File: src/rtl/s2_cfg_writer_if.sv
// s2 config writer: parallel word handshake
// from the network-programming controller.
interface s2_cfg_writer_if #(
  parameter int W = 16
) ();
  logic [W-1:0] cfg_data;
  logic         cfg_valid;
  logic         cfg_ready;
  logic         cfg_abort;

  modport master (
    output cfg_data,
    output cfg_valid,
    output cfg_abort,
    input  cfg_ready
  );

  modport slave (
    input  cfg_data,
    input  cfg_valid,
    input  cfg_abort,
    output cfg_ready
  );
endinterface

File: src/rtl/s2_cfg_writer.sv
// s2 config writer: shifts a chain word MSB-first
// onto the cell config chain, then strobes latch.
module s2_cfg_writer #(
  parameter int NCELLS = 4,
  parameter int CFG_W  = 4
) (
  input  logic             clk,
  input  logic             clr,
  s2_cfg_writer_if.slave   cfg,
  output logic             sdo,
  output logic             sen,
  output logic             cfg_latch,
  output logic             done
);
  localparam int TOTAL = NCELLS * CFG_W;
  localparam int CW    = $clog2(TOTAL + 1);
  localparam logic [CW-1:0] LAST = CW'(TOTAL - 1);

  typedef enum logic [1:0] {
    IDLE,
    SHIFT,
    LATCH
  } state_t;

  state_t           state, state_n;
  logic [TOTAL-1:0] shreg, shreg_n;
  logic [CW-1:0]    cnt, cnt_n;
  logic             sdo_n, sen_n;
  logic             latch_n, done_n;

  // ready is the only combinational output
  assign cfg.cfg_ready = (state == IDLE);

  // next state and next registered outputs
  always_comb begin
    state_n = state;
    shreg_n = shreg;
    cnt_n   = cnt;
    sdo_n   = 1'b0;
    sen_n   = 1'b0;
    latch_n = 1'b0;
    done_n  = done;
    unique case (state)
      IDLE: begin
        if (cfg.cfg_valid) begin
          state_n = SHIFT;
          shreg_n = cfg.cfg_data;
          cnt_n   = '0;
          done_n  = 1'b0;
          sen_n   = 1'b1;
          sdo_n   = cfg.cfg_data[TOTAL-1];
        end
      end
      SHIFT: begin
        if (cfg.cfg_abort) begin
          state_n = IDLE;
          shreg_n = '0;
          cnt_n   = '0;
        end else if (cnt == LAST) begin
          state_n = LATCH;
          shreg_n = '0;
          cnt_n   = '0;
          latch_n = 1'b1;
        end else begin
          shreg_n = {shreg[TOTAL-2:0], 1'b0};
          cnt_n   = cnt + 1'b1;
          sen_n   = 1'b1;
          sdo_n   = shreg_n[TOTAL-1];
        end
      end
      LATCH: begin
        state_n = IDLE;
        done_n  = 1'b1;
      end
      default: begin
        state_n = IDLE;
      end
    endcase
  end

  // state and output registers
  always_ff @(posedge clk or negedge clr) begin
    if (!clr) begin
      state     <= IDLE;
      shreg     <= '0;
      cnt       <= '0;
      sdo       <= 1'b0;
      sen       <= 1'b0;
      cfg_latch <= 1'b0;
      done      <= 1'b0;
    end else begin
      state     <= state_n;
      shreg     <= shreg_n;
      cnt       <= cnt_n;
      sdo       <= sdo_n;
      sen       <= sen_n;
      cfg_latch <= latch_n;
      done      <= done_n;
    end
  end
endmodule

File: src/flat_wrapper.sv
// flat-port wrapper written by rule: the top's interface ports become plain ports
module s2_cfg_writer_flat 
#(
  parameter int NCELLS = 4,
  parameter int CFG_W  = 4
)
  (clk, clr, sdo, sen, cfg_latch, done, cfg_cfg_data, cfg_cfg_valid, cfg_cfg_abort, cfg_cfg_ready);
  s2_cfg_writer_if cfg_i ();
  input  logic clk;
  input  logic clr;
  output logic sdo;
  output logic sen;
  output logic cfg_latch;
  output logic done;
  input wire logic [$bits(cfg_i.cfg_data)-1:0] cfg_cfg_data;
  input wire logic [$bits(cfg_i.cfg_valid)-1:0] cfg_cfg_valid;
  input wire logic [$bits(cfg_i.cfg_abort)-1:0] cfg_cfg_abort;
  output wire logic [$bits(cfg_i.cfg_ready)-1:0] cfg_cfg_ready;
  assign cfg_i.cfg_data = cfg_cfg_data;
  assign cfg_i.cfg_valid = cfg_cfg_valid;
  assign cfg_i.cfg_abort = cfg_cfg_abort;
  assign cfg_cfg_ready = cfg_i.cfg_ready;
  s2_cfg_writer #(.NCELLS(NCELLS), .CFG_W(CFG_W)) u_core (.clk(clk), .clr(clr), .cfg(cfg_i), .sdo(sdo), .sen(sen), .cfg_latch(cfg_latch), .done(done));
endmodule
File: config.mk
export PLATFORM = ihp-sg13g2
export DESIGN_NAME = s2_cfg_writer_flat
export DESIGN_NICKNAME = d
export VERILOG_FILES = /design/src/rtl/s2_cfg_writer_if.sv /design/src/rtl/s2_cfg_writer.sv /design/src/flat_wrapper.sv
export SDC_FILE = /design/constraint.sdc
export NUM_CORES = 1
export LEC_CHECK = 0
export BUFFER_PORTS_ARGS = -buffer_cell sg13g2_buf_4
export CAP_MARGIN = 40
export CORE_AREA = 17 17 80 83
export CTS_BUF_LIST = sg13g2_buf_2 sg13g2_buf_4 sg13g2_buf_8
export DETAILED_ROUTE_END_ITERATION = 6
export DIE_AREA = 0 0 97 100
export PLACE_DENSITY_LB_ADDON = 0.05
export SYNTH_ARGS = -nofsm -noshare
export SYNTH_HDL_FRONTEND = slang
export SYNTH_SLANG_ARGS = --single-unit
File: constraint.sdc
create_clock -name clk -period 3.5 [get_ports clk]
set_clock_uncertainty 0.2 [all_clocks]
set_input_delay 0.7 -clock clk [delete_from_list [all_inputs] [get_ports clk]]
set_output_delay 0.7 -clock clk [all_outputs]
set_load 0.01 [all_outputs]
File: ihp-sg13g2_excerpts/config.mk
# From ihp-sg13g2/config.mk (excerpt)
# The design's config.mk overrides what is set with ?=.
export DONT_USE_CELLS += \
sg13g2_lgcp_1 \
sg13g2_sighold \
sg13g2_slgcp_1 \
sg13g2_dfrbp_2
export MIN_ROUTING_LAYER    ?= Metal2
export MAX_ROUTING_LAYER    ?= Metal5
File: ihp-sg13g2_excerpts/tech.lef
# From ihp-sg13g2/lef/sg13g2_tech.lef (excerpt)
LAYER Metal2
  TYPE ROUTING ;
  DIRECTION VERTICAL ;
  PITCH 0.48 ;
  WIDTH 0.20 ;
END Metal2
LAYER Metal3
  TYPE ROUTING ;
  DIRECTION HORIZONTAL ;
  PITCH 0.42 ;
  WIDTH 0.20 ;
END Metal3
LAYER Metal4
  TYPE ROUTING ;
  DIRECTION VERTICAL ;
  PITCH 0.48 ;
  WIDTH 0.20 ;
END Metal4
LAYER Metal5
  TYPE ROUTING ;
  DIRECTION HORIZONTAL ;
  PITCH 0.42 ;
  WIDTH 0.20 ;
END Metal5
# From ihp-sg13g2/lef/sg13g2_stdcell.lef (excerpt)
SITE CoreSite
  CLASS CORE ;
  SIZE 0.48 BY 3.78 ;
END CoreSite
File: ihp-sg13g2_excerpts/setRC.tcl
# From ihp-sg13g2/setRC.tcl (excerpt)
# kohm/um and pF/um, for estimates until the routed wires are extracted.
set_layer_rc -layer Metal2 -resistance 2.53519E-03 -capacitance 1.69121E-04
set_layer_rc -layer Metal3 -resistance 1.54329E-03 -capacitance 1.82832E-04
set_layer_rc -layer Metal4 -resistance 6.31424E-04 -capacitance 1.66454E-04
set_layer_rc -layer Metal5 -resistance 6.84051E-04 -capacitance 8.57431E-05
set_wire_rc -signal -resistance 2.07259E-03 -capacitance 1.73072E-04
set_wire_rc -clock -resistance 2.48603E-03 -capacitance 1.44812E-04
File: ihp-sg13g2_excerpts/cells.lib
/* Parts of the Liberty data used for synthesis and timing (excerpt, values as in the source). It
   holds, for a selection of cell families, the type with the most total area after synthesis of run
   1. Some cells of the worst setup path after layout of run 1 are included. Delay tables are given
   for some arcs of that path. The other tables are samples, cut to their first index points. Other
   cells, attributes and tables are omitted. */
/* ihp-sg13g2/lib/sg13g2_stdcell_typ_1p20V_25C.lib */
library (sg13g2_stdcell_typ_1p20V_25C) {
  delay_model : table_lookup;
  capacitive_load_unit (1,pf);
  leakage_power_unit : "1pW";
  time_unit : "1ns";
  voltage_unit : "1V";
  nom_temperature : 25;
  nom_voltage : 1.2;
  operating_conditions (sg13g2_stdcell_typ_1p20V_25C) {
    process : 1;
    temperature : 25;
    voltage : 1.2;
  }
  power_lut_template (POWER_7x7ds1) {
    variable_1 : input_transition_time;
    variable_2 : total_output_net_capacitance;
  }
  lu_table_template (TIMING_DELAY_7x7ds1) {
    variable_1 : input_net_transition;
    variable_2 : total_output_net_capacitance;
  }
  power_lut_template (passive_POWER_7x1ds1) {
    variable_1 : input_transition_time;
  }
  cell (sg13g2_a21o_1) {
    area : 12.7008;
    cell_leakage_power : 158.296;
    pin (X) {
      direction : "output";
      function : "((A1*A2)+B1)";
      internal_power () {
        related_pin : "B1";
        rise_power (POWER_7x7ds1) {
          index_1 ("0.0186, 0.0966");
          index_2 ("0.001, 0.0234");
          values ( \
            "0.0061412, 0.0065501", \
            "0.00579136, 0.00613839" \
          );
        }
      }
    }
    pin (A1) {
      direction : "input";
      capacitance : 0.00271758;
      rise_capacitance : 0.00270998;
      fall_capacitance : 0.00272519;
    }
    pin (A2) {
      direction : "input";
      capacitance : 0.00280734;
      rise_capacitance : 0.00285139;
      fall_capacitance : 0.00276328;
    }
    pin (B1) {
      direction : "input";
      capacitance : 0.00263163;
      rise_capacitance : 0.00269596;
      fall_capacitance : 0.00256731;
    }
  }
  cell (sg13g2_buf_4) {
    area : 14.5152;
    pin (X) {
      direction : "output";
      function : "A";
      timing () {
        related_pin : "A";
        timing_sense : positive_unate;
        timing_type : combinational;
        cell_rise (TIMING_DELAY_7x7ds1) {
          index_1 ("0.0186, 0.0966, 0.174, 0.3294, 0.6408, 1.263, 2.5074");
          index_2 ("0.001, 0.0936, 0.156, 0.2592, 0.432, 0.72, 1.2");
          values ( \
            "0.0708627, 0.146472, 0.190494, 0.262318, 0.382614, 0.582578, 0.915767", \
            "0.112562, 0.189354, 0.233147, 0.305124, 0.425221, 0.625319, 0.958699", \
            "0.142069, 0.221334, 0.264958, 0.336668, 0.456993, 0.657009, 0.989728", \
            "0.186016, 0.270647, 0.313167, 0.384914, 0.504516, 0.704125, 1.03711", \
            "0.250398, 0.343617, 0.387176, 0.458528, 0.576566, 0.774763, 1.10751", \
            "0.343592, 0.452729, 0.497676, 0.567669, 0.685707, 0.882699, 1.21466", \
            "0.476174, 0.609273, 0.659483, 0.731131, 0.84833, 1.04444, 1.3752" \
          );
        }
      }
    }
    pin (A) {
      direction : "input";
      capacitance : 0.00370215;
      rise_capacitance : 0.0038592;
      fall_capacitance : 0.00354511;
    }
  }
  cell (sg13g2_dfrbpq_1) {
    area : 48.9888;
    cell_leakage_power : 510.516;
    pin (Q) {
      direction : "output";
      function : "IQ";
      timing () {
        related_pin : "CLK";
        timing_sense : non_unate;
        timing_type : rising_edge;
        cell_fall (TIMING_DELAY_7x7ds1) {
          index_1 ("0.0186, 0.0966, 0.174, 0.3294, 0.6408, 1.263, 2.5074");
          index_2 ("0.001, 0.0234, 0.039, 0.0648, 0.108, 0.18, 0.3");
          values ( \
            "0.154285, 0.209118, 0.243731, 0.300859, 0.396453, 0.555453, 0.820278", \
            "0.191894, 0.246853, 0.281603, 0.338701, 0.434144, 0.593605, 0.857955", \
            "0.217177, 0.272107, 0.306819, 0.363899, 0.459339, 0.618299, 0.883161", \
            "0.253708, 0.308658, 0.343414, 0.400468, 0.495945, 0.654813, 0.919667", \
            "0.304544, 0.359502, 0.394272, 0.451322, 0.546755, 0.705678, 0.97054", \
            "0.373717, 0.428682, 0.463415, 0.520528, 0.615938, 0.774976, 1.03977", \
            "0.460282, 0.51517, 0.549932, 0.607023, 0.702482, 0.861511, 1.12629" \
          );
        }
      }
    }
    pin (CLK) {
      direction : "input";
      capacitance : 0.00276968;
      rise_capacitance : 0.00296935;
      fall_capacitance : 0.00253673;
      internal_power () {
        rise_power (passive_POWER_7x1ds1) {
          index_1 ("0.0186, 0.0966");
          values ( \
            "0.0110468, 0.0106605" \
          );
        }
      }
    }
    pin (D) {
      direction : "input";
      capacitance : 0.00141962;
      rise_capacitance : 0.00140953;
      fall_capacitance : 0.00142972;
    }
    pin (RESET_B) {
      direction : "input";
      capacitance : 0.00508666;
      rise_capacitance : 0.00509659;
      fall_capacitance : 0.00507838;
    }
    ff (IQ,IQN) {
      clear : "RESET_B'";
      clocked_on : "CLK";
      next_state : "D";
    }
  }
  cell (sg13g2_nand4_1) {
    area : 10.8864;
    cell_leakage_power : 91.5718;
    pin (Y) {
      direction : "output";
      function : "!(A*B*C*D)";
    }
    pin (A) {
      direction : "input";
      capacitance : 0.00287103;
      rise_capacitance : 0.00290247;
      fall_capacitance : 0.00283958;
    }
    pin (B) {
      direction : "input";
      capacitance : 0.00301034;
      rise_capacitance : 0.00310698;
      fall_capacitance : 0.00291369;
    }
    pin (C) {
      direction : "input";
      capacitance : 0.00302907;
      rise_capacitance : 0.00313842;
      fall_capacitance : 0.00291972;
    }
    pin (D) {
      direction : "input";
      capacitance : 0.00299934;
      rise_capacitance : 0.00312127;
      fall_capacitance : 0.00287742;
    }
  }
  cell (sg13g2_nor2_1) {
    area : 7.2576;
    pin (Y) {
      direction : "output";
      function : "!(A+B)";
      timing () {
        related_pin : "A";
        timing_sense : negative_unate;
        timing_type : combinational;
        cell_rise (TIMING_DELAY_7x7ds1) {
          index_1 ("0.0186, 0.0966, 0.174, 0.3294, 0.6408, 1.263, 2.5074");
          index_2 ("0.001, 0.0234, 0.039, 0.0648, 0.108, 0.18, 0.3");
          values ( \
            "0.0419479, 0.172917, 0.262696, 0.410879, 0.65908, 1.07259, 1.76256", \
            "0.0656106, 0.20404, 0.294121, 0.442904, 0.691418, 1.10509, 1.79543", \
            "0.078468, 0.231196, 0.322426, 0.471306, 0.720053, 1.13415, 1.82326", \
            "0.0942048, 0.278964, 0.376611, 0.528871, 0.778382, 1.19248, 1.88214", \
            "0.113173, 0.354733, 0.468592, 0.635964, 0.89528, 1.31255, 2.0027", \
            "0.138483, 0.462657, 0.607311, 0.806095, 1.09842, 1.54006, 2.23976", \
            "0.171975, 0.607649, 0.801928, 1.06065, 1.41535, 1.92632, 2.68189" \
          );
        }
      }
    }
    pin (A) {
      direction : "input";
      capacitance : 0.00304068;
      rise_capacitance : 0.00301218;
      fall_capacitance : 0.00306918;
    }
    pin (B) {
      direction : "input";
      capacitance : 0.00291906;
      rise_capacitance : 0.00299277;
      fall_capacitance : 0.00284534;
    }
  }
}
# --- Word-level counts from Yosys, hierarchy flattened ---
# Cells that the tools add are included.
totals:
  ff_bits: 26
  in_bits: 20
  output_inout_bits: 5
  word_cells: 44
op_classes:
  add_sub_neg: 1
  n_eq_ne: 5
  muxes: 25
  reduce_logical: 6
ops:
  columns: ["cell", "count"]
  rows:
  - ["2-to-1 mux 15 bit", 3]
  - ["case mux 15 bit (2 select lines)", 1]
  - ["2-to-1 mux 5 bit", 3]
  - ["2-to-1 mux 1 bit", 10]
  - ["case mux 5 bit (2 select lines)", 1]
  - ["2-to-1 mux 2 bit", 3]
  - ["case mux 1 bit (2 select lines)", 3]
  - ["AND reduction 2 bit", 3]
  - ["adder 5 x 1 -> 5 bit (second input constant)", 1]
  - ["== test 5 x 4 -> 1 bit (second input constant)", 1]
  - ["case mux 2 bit (2 select lines)", 1]
  - ["nonzero test 2 bit", 2]
  - ["inequality test 3 x 2 -> 1 bit (second input constant)", 1]
  - ["== test 2 x 1 -> 1 bit (second input constant)", 1]
  - ["== test 2 bit (second input constant)", 1]
  - ["logical NOT 2 bit", 1]
  - ["inequality test 2 bit (second input constant)", 1]

# --- Logic depth before layout (Yosys ltp) ---
# Gate-level depths: netlist of run 1.
logic_depth:
  ltp_word: 4
  mapped_depth: 6
  mapped_depth_nobuf: 4

# --- Least setup slack after synthesis of run 1 ---
# No wires, ideal clock.
synth_path:
  path_type: "in2reg"
  startpoint: "in cfg_cfg_valid"
  endpoint: "reg u_core.cnt[1]"
  arrival_ps: 1266
  required_time_ps: 3181
  path_slack_ps: 1915
  stages: 6
  n_path_buf: 2
  path_cell_list: "buf_4 inv_1 a21oi_2 buf_2 o21ai_1 a21o_1"
synth_between:
  elab_chain_len: 2
synth_lines:
  columns: ["element", "line", "text"]
  rows:
  - ["from (decl)", "flat_wrapper.sv:16", "input wire logic [$bits(cfg_i.cfg_valid)-1:0] cfg_cfg_valid;"]
  - ["inequality test 2 bit (no source line)", null, null]
  - ["AND reduction 2 bit (no source line)", null, null]
  - ["to (signal assigned)", "s2_cfg_writer.sv:94", "cnt <= cnt_n;"]
  - ["to (decl)", "s2_cfg_writer.sv:27", "logic [CW-1:0] cnt, cnt_n;"]
# Every way passes these cells.
# A chain may end at the register's enable or synchronous reset.

# --- Worst setup path after layout of run 1 ---
layout_path:
  startpoint: "reg u_core.state[1]"
  endpoint: "out cfg_cfg_ready"
layout_between:
  elab_chain_len: 1
layout_lines:
  columns: ["element", "line", "text"]
  rows:
  - ["from (decl)", "s2_cfg_writer.sv:25", "state_t state, state_n;"]
  - ["from (signal assigned)", "s2_cfg_writer.sv:92", "state <= state_n;"]
  - ["logical NOT 2 bit", "s2_cfg_writer.sv:32", "assign cfg.cfg_ready = (state == IDLE);"]
  - ["to (decl)", "flat_wrapper.sv:18", "output wire logic [$bits(cfg_i.cfg_ready)-1:0] cfg_cfg_ready;"]
# Every way passes these cells.

# --- Use of the excerpt's cells after synthesis of run 1 ---
synth_cell_usage:
  columns: ["lib_cell", "count", "total_area_um2"]
  rows:
  - ["dfrbpq_1", 26, 1273.7]
  - ["a21o_1", 17, 215.9]
  - ["nand4_1", 16, 174.2]
  - ["buf_4", 2, 29.0]
  - ["nor2_1", 3, 21.8]
  - ["other types (18)", 65, 549.7]
  - ["all cells", 129, 2264.3]

# --- Worst setup path after layout of run 1, arc by arc ---
# Loads are pin plus wire capacitance. Wire resistance can move a delay away from a plain table lookup.
layout_launch:
  path_type: "reg2out"
  launch_clock_arrival_ns: 0.2091
layout_arcs:
  columns: ["lib_cell", "pins", "edge_in_out", "input_wire_delay_ns", "input_transition_ns", "output_load_pF", "cell_delay_ns", "t_out_ns"]
  rows:
  - ["dfrbpq_1", "CLK -> Q", "rise -> fall", 0.0000, 0.0718, 0.0356, 0.2618, 0.4708]
  - ["nor2_1", "A -> Y", "fall -> rise", 0.0003, 0.1143, 0.0064, 0.1030, 0.5742]
  - ["buf_4", "A -> X", "rise -> rise", 0.0001, 0.0838, 0.0135, 0.1160, 0.6902]
layout_path_end:
  arrival_ns: 0.6904
  required_time_ns: 2.6000
  path_slack_ns: 1.9096

==> results of run 1 <==
-- cell usage after synthesis, drive strengths merged --
library cell / n / area (um^2)
a21o: 17 / 216
nor4: 1 / 10.9
o21ai: 19 / 172
nand2: 2 / 14.5
nor2b: 1 / 9.07
nand4: 16 / 174
and2: 3 / 27.2
dfrbpq: 26 / 1270
or2: 2 / 18.1
nor3: 2 / 18.1
buf: 7 / 83.5
a22oi: 2 / 21.7
nor2: 5 / 43.5
or3: 1 / 12.7
nand2b: 1 / 9.07
inv: 21 / 127
a21oi: 3 / 32.7
-- state kept, by name, summed over array words and instances, names as in the netlist --
name / cells
u_core.shreg: 15
u_core.cnt: 5
u_core.state: 2
u_core.cfg_latch: 1
u_core.done: 1
u_core.sdo: 1
u_core.sen: 1
-- how the worst max path moves through the flow --
stage / startpoint / endpoint / slack [ns] / cells past startpoint
floorplan: cfg_cfg_valid / u_core.cnt[1] / 1.91 / 6
global placement: cfg_cfg_abort / u_core.shreg[2] / 1.83 / 5
detailed placement: cfg_cfg_abort / u_core.shreg[4] / 1.80 / 5
CTS: u_core.state[0] / cfg_cfg_ready / 1.90 / 2
global route: u_core.state[0] / cfg_cfg_ready / 1.85 / 2
finish: u_core.state[1] / cfg_cfg_ready / 1.91 / 2
-- cell families (layout without fill, tap and decap cells) --
family | after synthesis | after routing | synth area share
AND/OR/NAND/NOR | 34 | 34 | 0.149
AO/OA/AOI/OAI | 41 | 41 | 0.195
flip-flops | 26 | 26 | 0.563
buffers and inverters | 28 | 65 | 0.0930
-- cell usage in the layout (no fill, tap or decap) --
| cell type | instances |
|---|---|
| nand2_1 | 2 |
| a21oi_1 | 2 |
| buf_1 | 13 |
| or3_1 | 1 |
| inv_1 | 22 |
| nor4_1 | 1 |
| buf_2 | 5 |
| nor3_1 | 2 |
| inv_8 | 1 |
| nand2b_1 | 1 |
| nand4_1 | 16 |
| nor2b_1 | 1 |
| a22oi_1 | 2 |
| o21ai_1 | 19 |
| dfrbpq_1 | 26 |
| nor2_2 | 2 |
| and2_1 | 3 |
| a21o_1 | 17 |
| buf_4 | 24 |
| nor2_1 | 3 |
| a21oi_2 | 1 |
| or2_1 | 2 |
-- power breakdown --
part / switching, mW / internal, mW
clock: 0.0613 / 0.0305
sequential: 0.0140 / 0.440
combinational: 0.0415 / 0.0395
total: 0.117 / 0.510
-- stage by stage --
step / hold WS, ns / total power, mW / instance area, um^2 / setup WS, ns
after global placement: 0.0761 / 0.539 / 2620 / 1.83
after floorplan: 0.0674 / 0.508 / 2260 / 1.91
final: 0.100 / 0.627 / 2680 / 1.91
after detailed placement: 0.0789 / 0.543 / 2620 / 1.80
after CTS: 0.101 / 0.631 / 2680 / 1.90
after global routing: 0.118 / 0.653 / 2680 / 1.85
-- worst max-delay path, delay by kind of cell, from the launching register on --
family | cells | cell delay [ns]
buf+inv | 1 | 0.12
flops | 1 | 0.26
simple gates | 1 | 0.10
-- routing by layer --
layer,vias up,track usage,routed length (um)
Metal5,-,0,0
Metal4,0,0.00426,183
Metal3,36,0.0938,1820
Metal2,475,0.183,2120
Metal1,537,-,-
-- area by class of cell --
type / instances / area share
Sequential cell: 26 / 0.475
Clock inverter: 2 / 0.00406
Multi-Input combinational cell: 75 / 0.291
Clock buffer: 5 / 0.0169
Timing Repair Buffer: 37 / 0.165
Inverter: 21 / 0.0474
==> impl_metrics.json, run 1 <==
{
  "slew_headroom": 0.880,
  "routed_via_density": 6.31,
  "die_w_um": 97,
  "cp.arrival_ns": 0.69,
  "grt_usage": 0.0667,
  "p_per_area_nw_per_um2": 234,
  "avgRoutedWirePerCell_um": 24.8,
  "whs_endpoint": "u_core.cnt[4]",
  "min_path_type": "flip-flop to flip-flop",
  "clk_pin_slew_worst_paths_ns": 0.07,
  "ys_seq_area_frac": 0.563,
  "h-tree-depth": 2,
  "slowest_delay_ns": 0.26,
  "fillers": 178,
  "io_buffers": 24,
  "die_h_um": 100,
  "rr_startpoint": "u_core.state[0]",
  "multiInputGateArea_um2": 780,
  "nNetsFinal": 186,
  "finalCritPeriodShare": 0.454,
  "yosysWarnings": 1,
  "core_area_um2": 3770,
  "final.setup.tns_ns": 0,
  "drive_gt1_frac": 0.199,
  "startpoint_type": "flip-flop",
  "path_class": "flip-flop to output port",
  "hold_buffers": 0,
  "ir_worst_vdd_mv": 1.66,
  "dpl.hpwl_um": 3170,
  "cp_slowest_cell": "dfrbpq_1",
  "cts_root_buf": "buf_2",
  "numCtsBuffers": 5,
  "die_area_um2": 9700,
  "ctsResizeCount": 0,
  "worstPathRequired_ns": 2.60,
  "cts_num_sinks": 26,
  "finalWirelength_um": 4130,
  "grt_pass1_wl_um": 6780,
  "rows": 16,
  "place_inst": 159,
  "min-delay-start": "u_core.cnt[4]",
  "cts.path.max_buffers": 2,
  "regToRegSetupSlack_ns": 2.16,
  "grt_overflow_total": 0,
  "grt_max_degree": 9,
  "path_max_fanout": 7,
  "drtIter0Drc": 53,
  "syn_inst": 129,
  "drt_first_pass_iters": 4,
  "setup_viol": 0,
  "syn_area_per_cell_um2": 17.6,
  "seq_area_um2": 1270,
  "end_kind": "output port",
  "grt_pass1_vias": 1059,
  "fin_cells": 166,
  "min_delay_path_depth": 1,
  "synth_area_um2": 2260,
  "crit_chain": "nor2_1 > buf_4",
  "layout_min_cycle_time_ns": 1.59,
  "drv_fanout": 0,
  "place.gp.congestion": 0.471,
  "dr_total_vias": 1048,
  "power.leakage_nw": 84.9,
  "synth_seq_cells": 26,
  "drv_cap": 0,
  "cts_tree": "done",
  "final_core_util": 0.710,
  "grt_antenna_before_repair": 0,
  "cts_setup_buffers": 0,
  "io_pins": 25,
  "max_freq_mhz": 629,
  "outcome": "completed",
  "drcViolationCount": 0,
  "start_util": 0.600,
  "rsz0062_at_grt": "no",
  "synth_cell_type_count": 23,
  "area_delta_synth_final_pct": 18.3,
  "worst_pin_slew_ns": 0.300,
  "postRouteAntennaNets": 0,
  "hold_viol_final": 0,
  "insertion_delay_ns": 0.21,
  "nWellTaps": 0,
  "r2r-end": "u_core.shreg[14]",
  "r2r_cells": 6,
  "antenna_cells": 0,
  "drv_slew": 0,
  "syn_nets": 149
}
No activity file was read; power rests on OpenSTA's default activity.
==> inputs of run 2 (changes only) <==
- ABC_AREA: unset -> 1
- CORE_AREA: 17 17 80 83 -> unset
- CORE_MARGIN: unset -> 17
- CORE_UTILIZATION: unset -> 50
- DIE_AREA: 0 0 97 100 -> unset
- clock period: 3.5 -> 1.29 ns (I/O delays scaled with it)
==> impl_metrics.json, run 2 <==
{
  "critPathBufInv": 1,
  "routed_via_density": 5.91,
  "end_kind": "output port",
  "layout_common_cells": "35 x a21oi_1, 26 x buf_4, 26 x dfrbpq_1",
  "insertion_delay_ns": 0.20,
  "drt_first_pass_iters": 4,
  "p_per_area_nw_per_um2": 681,
  "io_buffers": 24,
  "avgRoutedWirePerCell_um": 22.2,
  "ys_seq_area_frac": 0.593,
  "startpoint_type": "flip-flop",
  "die_area_um2": 9910,
  "final.setup.tns_ns": 0,
  "finalWirelength_um": 3780,
  "rows": 16,
  "synth_top_area_frac": 0.593,
  "synth_seq_cells": 26,
  "place.gp.congestion": 0.468,
  "grt_pass1_wl_um": 6320,
  "cp_top_family": "flip-flops",
  "finalCritPeriodShare": 0.914,
  "die_w_um": 99.5,
  "reg_top3": "u_core.shreg: 15 flops, u_core.cnt: 5 flops, u_core.state: 2 flops",
  "metal4WireLength_um": 96,
  "h-tree-depth": 2,
  "nNetsFinal": 190,
  "seq_area_um2": 1270,
  "combPwrFrac": 0.142,
  "largest_register_ffs": 15,
  "drv_fanout": 0,
  "setup_slack_ns": 0.111,
  "place_ws_ns": 0.0678,
  "yosysWarnings": 1,
  "synth_area_um2": 2150,
  "postRouteAntennaNets": 0,
  "area_delta_synth_final_pct": 23.1,
  "synth_common_cells": "35 x a21oi_1, 26 x dfrbpq_1, 20 x nor2_1, 16 x nand3_1, 8 x inv_1",
  "power.switching_mw": 0.342,
  "hold_viol_final": 0,
  "cts.path.max_buffers": 2,
  "drive_gt1_frac": 0.229,
  "path_max_fanout": 5,
  "core_area_um2": 3920,
  "drv_cap": 0,
  "start_util": 0.548,
  "min_path_type": "primary input to flip-flop",
  "wl_metal2_um": 1910,
  "clk_pin_slew_worst_paths_ns": 0.07,
  "worst_pin_slew_ns": 0.222,
  "syn_area_per_cell_um2": 16.8,
  "power_frac_seq": 0.724,
  "slowest_delay_ns": 0.24,
  "setup_viol": 0,
  "grt_antenna_before_repair": 0,
  "max_freq_mhz": 848,
  "switching_share": 0.190,
  "drtIter0Drc": 38,
  "crit_chain": "nor2_1 > buf_4",
  "nWellTaps": 0,
  "cts_root_buf": "buf_2",
  "multiInputGateArea_um2": 738,
  "highest_layer": "Metal5",
  "clkPwrFrac": 0.134,
  "cp.arrival_ns": 0.72,
  "intPower_mw": 1.46,
  "slew_headroom": 0.911,
  "die_h_um": 99.5,
  "layout_min_cycle_time_ns": 1.18,
  "numCtsBuffers": 5,
  "synth_top_cell_by_area": "dfrbpq_1",
  "yosysMostFrequentCell": "a21oi_1",
  "outcome": "completed",
  "antenna_cells": 0,
  "rsz0062_at_grt": "no",
  "wl_metal3_um": 1760,
  "syn_inst": 128,
  "dr_total_vias": 1005,
  "synth_cell_type_count": 16,
  "drv_slew": 0,
  "ys.flop_type": "dfrbpq_1",
  "grt_pass1_vias": 1075,
  "syn_nets": 148,
  "top_register": "u_core.shreg",
  "cts_tree": "done",
  "worstPathRequired_ns": 0.83,
  "power.leakage_nw": 97.2,
  "fillers": 188,
  "grt_overflow_total": 0,
  "cp_slowest_cell": "dfrbpq_1",
  "yosys-top-cells-area": "dfrbpq_1 59%, a21oi_1 15%, nand3_1 6.8%",
  "grt_usage": 0.0593,
  "ir_worst_vdd_mv": 7.80,
  "drcViolationCount": 0,
  "cts_num_sinks": 26,
  "final_common_cell": "a21oi_1",
  "grt_max_degree": 9,
  "io_pins": 25,
  "path_class": "flip-flop to output port",
  "dpl.hpwl_um": 3000
}
[run 2: cell types whose count changed after synthesis, sizes merged, moves of 3 or more]
cell   before  now
a21o       17    1
a21oi       3   35
and2        3    0
inv        21   10
nand2       2    6
nand3       0   16
nand4      16    0
nor2        5   20
o21ai      19    5
[run 2: cell type report]
type,instances,area share
Multi-Input combinational cell,85,0.279
Inverter,10,0.0233
Clock inverter,2,0.00412
Clock buffer,5,0.0171
Sequential cell,26,0.481
Timing Repair Buffer,42,0.195
[run 2: power by group through the flow]
stage | combinational (mW) | sequential (mW) | clock [mW]
floorplan | 0.143 | 1.31 | 0
global placement | 0.243 | 1.32 | 0
detailed placement | 0.252 | 1.33 | 0
CTS | 0.253 | 1.30 | 0.251
global route | 0.289 | 1.31 | 0.277
finish | 0.255 | 1.30 | 0.242
[run 2: tightest hold or removal path, delay by kind of cell]
family / cells / cell delay (ns)
buffers and inverters: 2 / 0.09
AO/OA/AOI/OAI: 1 / 0.06
[run 2: worst paths after layout]
path                                       from                to  depth (start not counted)  slack [ns]
worst max-delay path            u_core.state[0]     cfg_cfg_ready                          2        0.11
worst min-delay path            cfg_cfg_data[0]   u_core.shreg[0]                          3        0.03
worst max register to register  u_core.state[0]   u_core.shreg[2]                          5        0.12
worst min register to register    u_core.cnt[4]     u_core.cnt[4]                          2        0.09
max in group asynchronous                   clr   u_core.shreg[0]                          2        0.55
min in group asynchronous                   clr  u_core.shreg[10]                          1        0.06
[run 2: cell families after synthesis]
kind of cell	share of synthesized area
AND/OR/NAND/NOR	0.167
AO/OA/AOI/OAI	0.175
flip-flops	0.593
buffers and inverters	0.0650
[run 2: repair_timing]
item / in CTS / in global routing
hold endpoints to repair: 0 / 0
gates resized for setup: 0 / 4
setup buffers: 0 / 0
setup endpoints to repair: 0 / 17
hold buffers: 0 / 0
[run 2: per-stage QoR]
step | util | total power [mW] | hold WS [ns] | cells | area (um^2)
2_1_floorplan | - | 1.46 | 0.0491 | 128 | 2150
3_3_place_gp | 0.658 | 1.56 | 0.0586 | 163 | 2580
3_5_place_dp | 0.658 | 1.58 | 0.0797 | 163 | 2580
4_1_cts | 0.673 | 1.81 | 0.0209 | 170 | 2640
5_1_grt | 0.675 | 1.88 | 0.00628 | 170 | 2650
6_report | 0.675 | 1.80 | 0.0289 | 170 | 2650
[run 2: metal layers]
metal	global-route usage	up-vias
Metal5	0	-
Metal4	0.00401	2
Metal3	0.0932	20
Metal2	0.147	443
Metal1	-	540
==> inputs of run 3 (changes only) <==
- BUFFER_PORTS_ARGS: -buffer_cell sg13g2_buf_4 -> unset
- CAP_MARGIN: 40 -> 20
- CORE_AREA: unset -> 17 17 80 83
- CORE_MARGIN: 17 -> unset
- CORE_UTILIZATION: 50 -> unset
- DIE_AREA: unset -> 0 0 97 100
- DONT_BUFFER_PORTS: unset -> 1
- MAX_ROUTING_LAYER: unset -> Metal4
==> impl_metrics.json, run 3 (synthesized netlist as in run 2, its figures left out) <==
{
  "outcome": "finished with violations",
  "violations": "hold timing",
  "multiInputGateArea_um2": 735,
  "worst_hold_slack_ns": -0.0589,
  "slew_headroom": 0.921,
  "path_max_fanout": 8,
  "layout_common_cells": "35 x a21oi_1, 26 x dfrbpq_1, 20 x nor2_1",
  "avgRoutedWirePerCell_um": 23.1,
  "rr_startpoint": "u_core.state[0]",
  "cp.arrival_ns": 1.07,
  "antenna_cells": 0,
  "start_util": 0.569,
  "top_register": "u_core.shreg",
  "drtIter0Drc": 63,
  "finalWirelength_um": 3660,
  "final_core_util": 0.671,
  "place_ws_ns": 0.116,
  "die_w_um": 97,
  "power_frac_seq": 0.732,
  "max_freq_mhz": 844,
  "grt_antenna_before_repair": 0,
  "nWellTaps": 0,
  "grt_pass1_vias": 1019,
  "largest_register_ffs": 15,
  "nNetsFinal": 178,
  "path_class": "flip-flop to flip-flop",
  "postRouteAntennaNets": 0,
  "hold_viol_final": 26,
  "cts_num_sinks": 26,
  "switching_share": 0.188,
  "final_common_cell": "a21oi_1",
  "routed_via_density": 6.09,
  "cp-endpoint": "u_core.shreg[2]",
  "core_area_um2": 3770,
  "area_delta_synth_final_pct": 17.8,
  "drive_gt1_frac": 0.0759,
  "h-tree-depth": 2,
  "power.switching_mw": 0.336,
  "grt_max_degree": 27,
  "io_buffers": 0,
  "min_path_type": "primary input to async pin",
  "seq_area_um2": 1270,
  "place.gp.congestion": 0.575,
  "drv_fanout": 0,
  "combPwrFrac": 0.127,
  "cts_tree": "done",
  "finalCritPeriodShare": 0.919,
  "power_mw": 1.78,
  "drt_first_pass_iters": 4,
  "p_per_area_nw_per_um2": 705,
  "grt_usage": 0.0839,
  "setup_slack_ns": 0.105,
  "worstPathRequired_ns": 1.18,
  "final.setup.tns_ns": 0,
  "ir_worst_vdd_mv": 3.14,
  "io_pins": 25,
  "clk_pin_slew_worst_paths_ns": 0.07,
  "layout_min_cycle_time_ns": 1.18,
  "setup_viol": 0,
  "intPower_mw": 1.45,
  "worst_pin_slew_ns": 0.198,
  "die_h_um": 100,
  "end_kind": "flip-flop",
  "ctsResizeCount": 0,
  "power.leakage_nw": 93.3,
  "dpl.hpwl_um": 2670,
  "cts_root_buf": "buf_2",
  "drv_cap": 0,
  "regToRegSetupSlack_ns": 0.11,
  "numCtsBuffers": 5,
  "die_area_um2": 9700,
  "clkPwrFrac": 0.141,
  "rsz0062_at_grt": "no",
  "r2r_cells": 5,
  "crit_start": "u_core.state[0]",
  "rows": 16,
  "r2r-end": "u_core.shreg[2]",
  "grt_pass1_wl_um": 6100,
  "drv_slew": 0,
  "dr_total_vias": 962,
  "grt_overflow_total": 0,
  "startpoint_type": "flip-flop",
  "cts.path.max_buffers": 2,
  "fillers": 189,
  "insertion_delay_ns": 0.21,
  "drcViolationCount": 0,
  "reg_top3": "u_core.shreg: 15 flops, u_core.cnt: 5 flops, u_core.state: 2 flops"
}
[run 3: changes by cell type in the layout (fill, tap and decap cells not counted)]
| cell | delta |
|---|---|
| nor2b_2 | -1 |
| buf_2 | -2 |
| buf_8 | +2 |
| buf_4 | -26 |
| buf_1 | -1 |
| dlygate4sd3_1 | +15 |
| nor2b_1 | +1 |
[run 3: worst min-delay path by stage]
stage	endpoint	cells after the start	slack (ns)
6_report	u_core.shreg[6]	0	-0.06
5_1_grt	u_core.cnt[2]	0	-0.08
4_1_cts	u_core.cnt[2]	0	-0.06
3_5_place_dp	u_core.cnt[4]	2	0.07
3_3_place_gp	u_core.cnt[4]	2	0.06
2_1_floorplan	u_core.cnt[4]	2	0.05
[run 3: critical path, cell delays in order (launching register included)]
cell and delay (ns):
dfrbpq_1 0.25, o21ai_1 0.19, buf_1 0.13, buf_2 0.13
a21oi_1 0.06, a21oi_1 0.10
[run 3: stage by stage]
step,hold WS (ns),area [um^2],cells
2_1_floorplan,0.0491,2150,128
3_3_place_gp,0.0585,2210,135
3_5_place_dp,0.0665,2210,135
4_1_cts,-0.0639,2470,155
5_1_grt,-0.0815,2530,158
6_report,-0.0589,2530,158
[run 3: layout make-up]
type                    count  share of cell area
flip-flops and latches     26               0.503
clock inverters             2             0.00430
inverters                  10              0.0244
clock buffers               5              0.0179
repair buffers             30               0.160
multi-input cells          85               0.290
[run 3: timing repair]
action	in CTS	in global routing
hold buffers	13	2
setup buffers	0	1
endpoints found under the hold margin	40	28
setup endpoints to repair	0	3
[run 3: routing by layer]
layer | GRT usage | routed length [um] | up-vias
Metal3 | 0.0896 | 1640 | 24
Metal4 | 0.00320 | 132 | 0
Metal2 | 0.157 | 1890 | 425
Metal1 | - | - | 513
Metal5 | - | 0 | -
[run 3: power groups by stage]
stage	combinational, mW	clock (mW)	sequential (mW)
5_1_grt	0.258	0.287	1.32
4_1_cts	0.218	0.264	1.31
3_5_place_dp	0.192	0	1.33
2_1_floorplan	0.143	0	1.31
6_report	0.227	0.251	1.31
3_3_place_gp	0.185	0	1.33
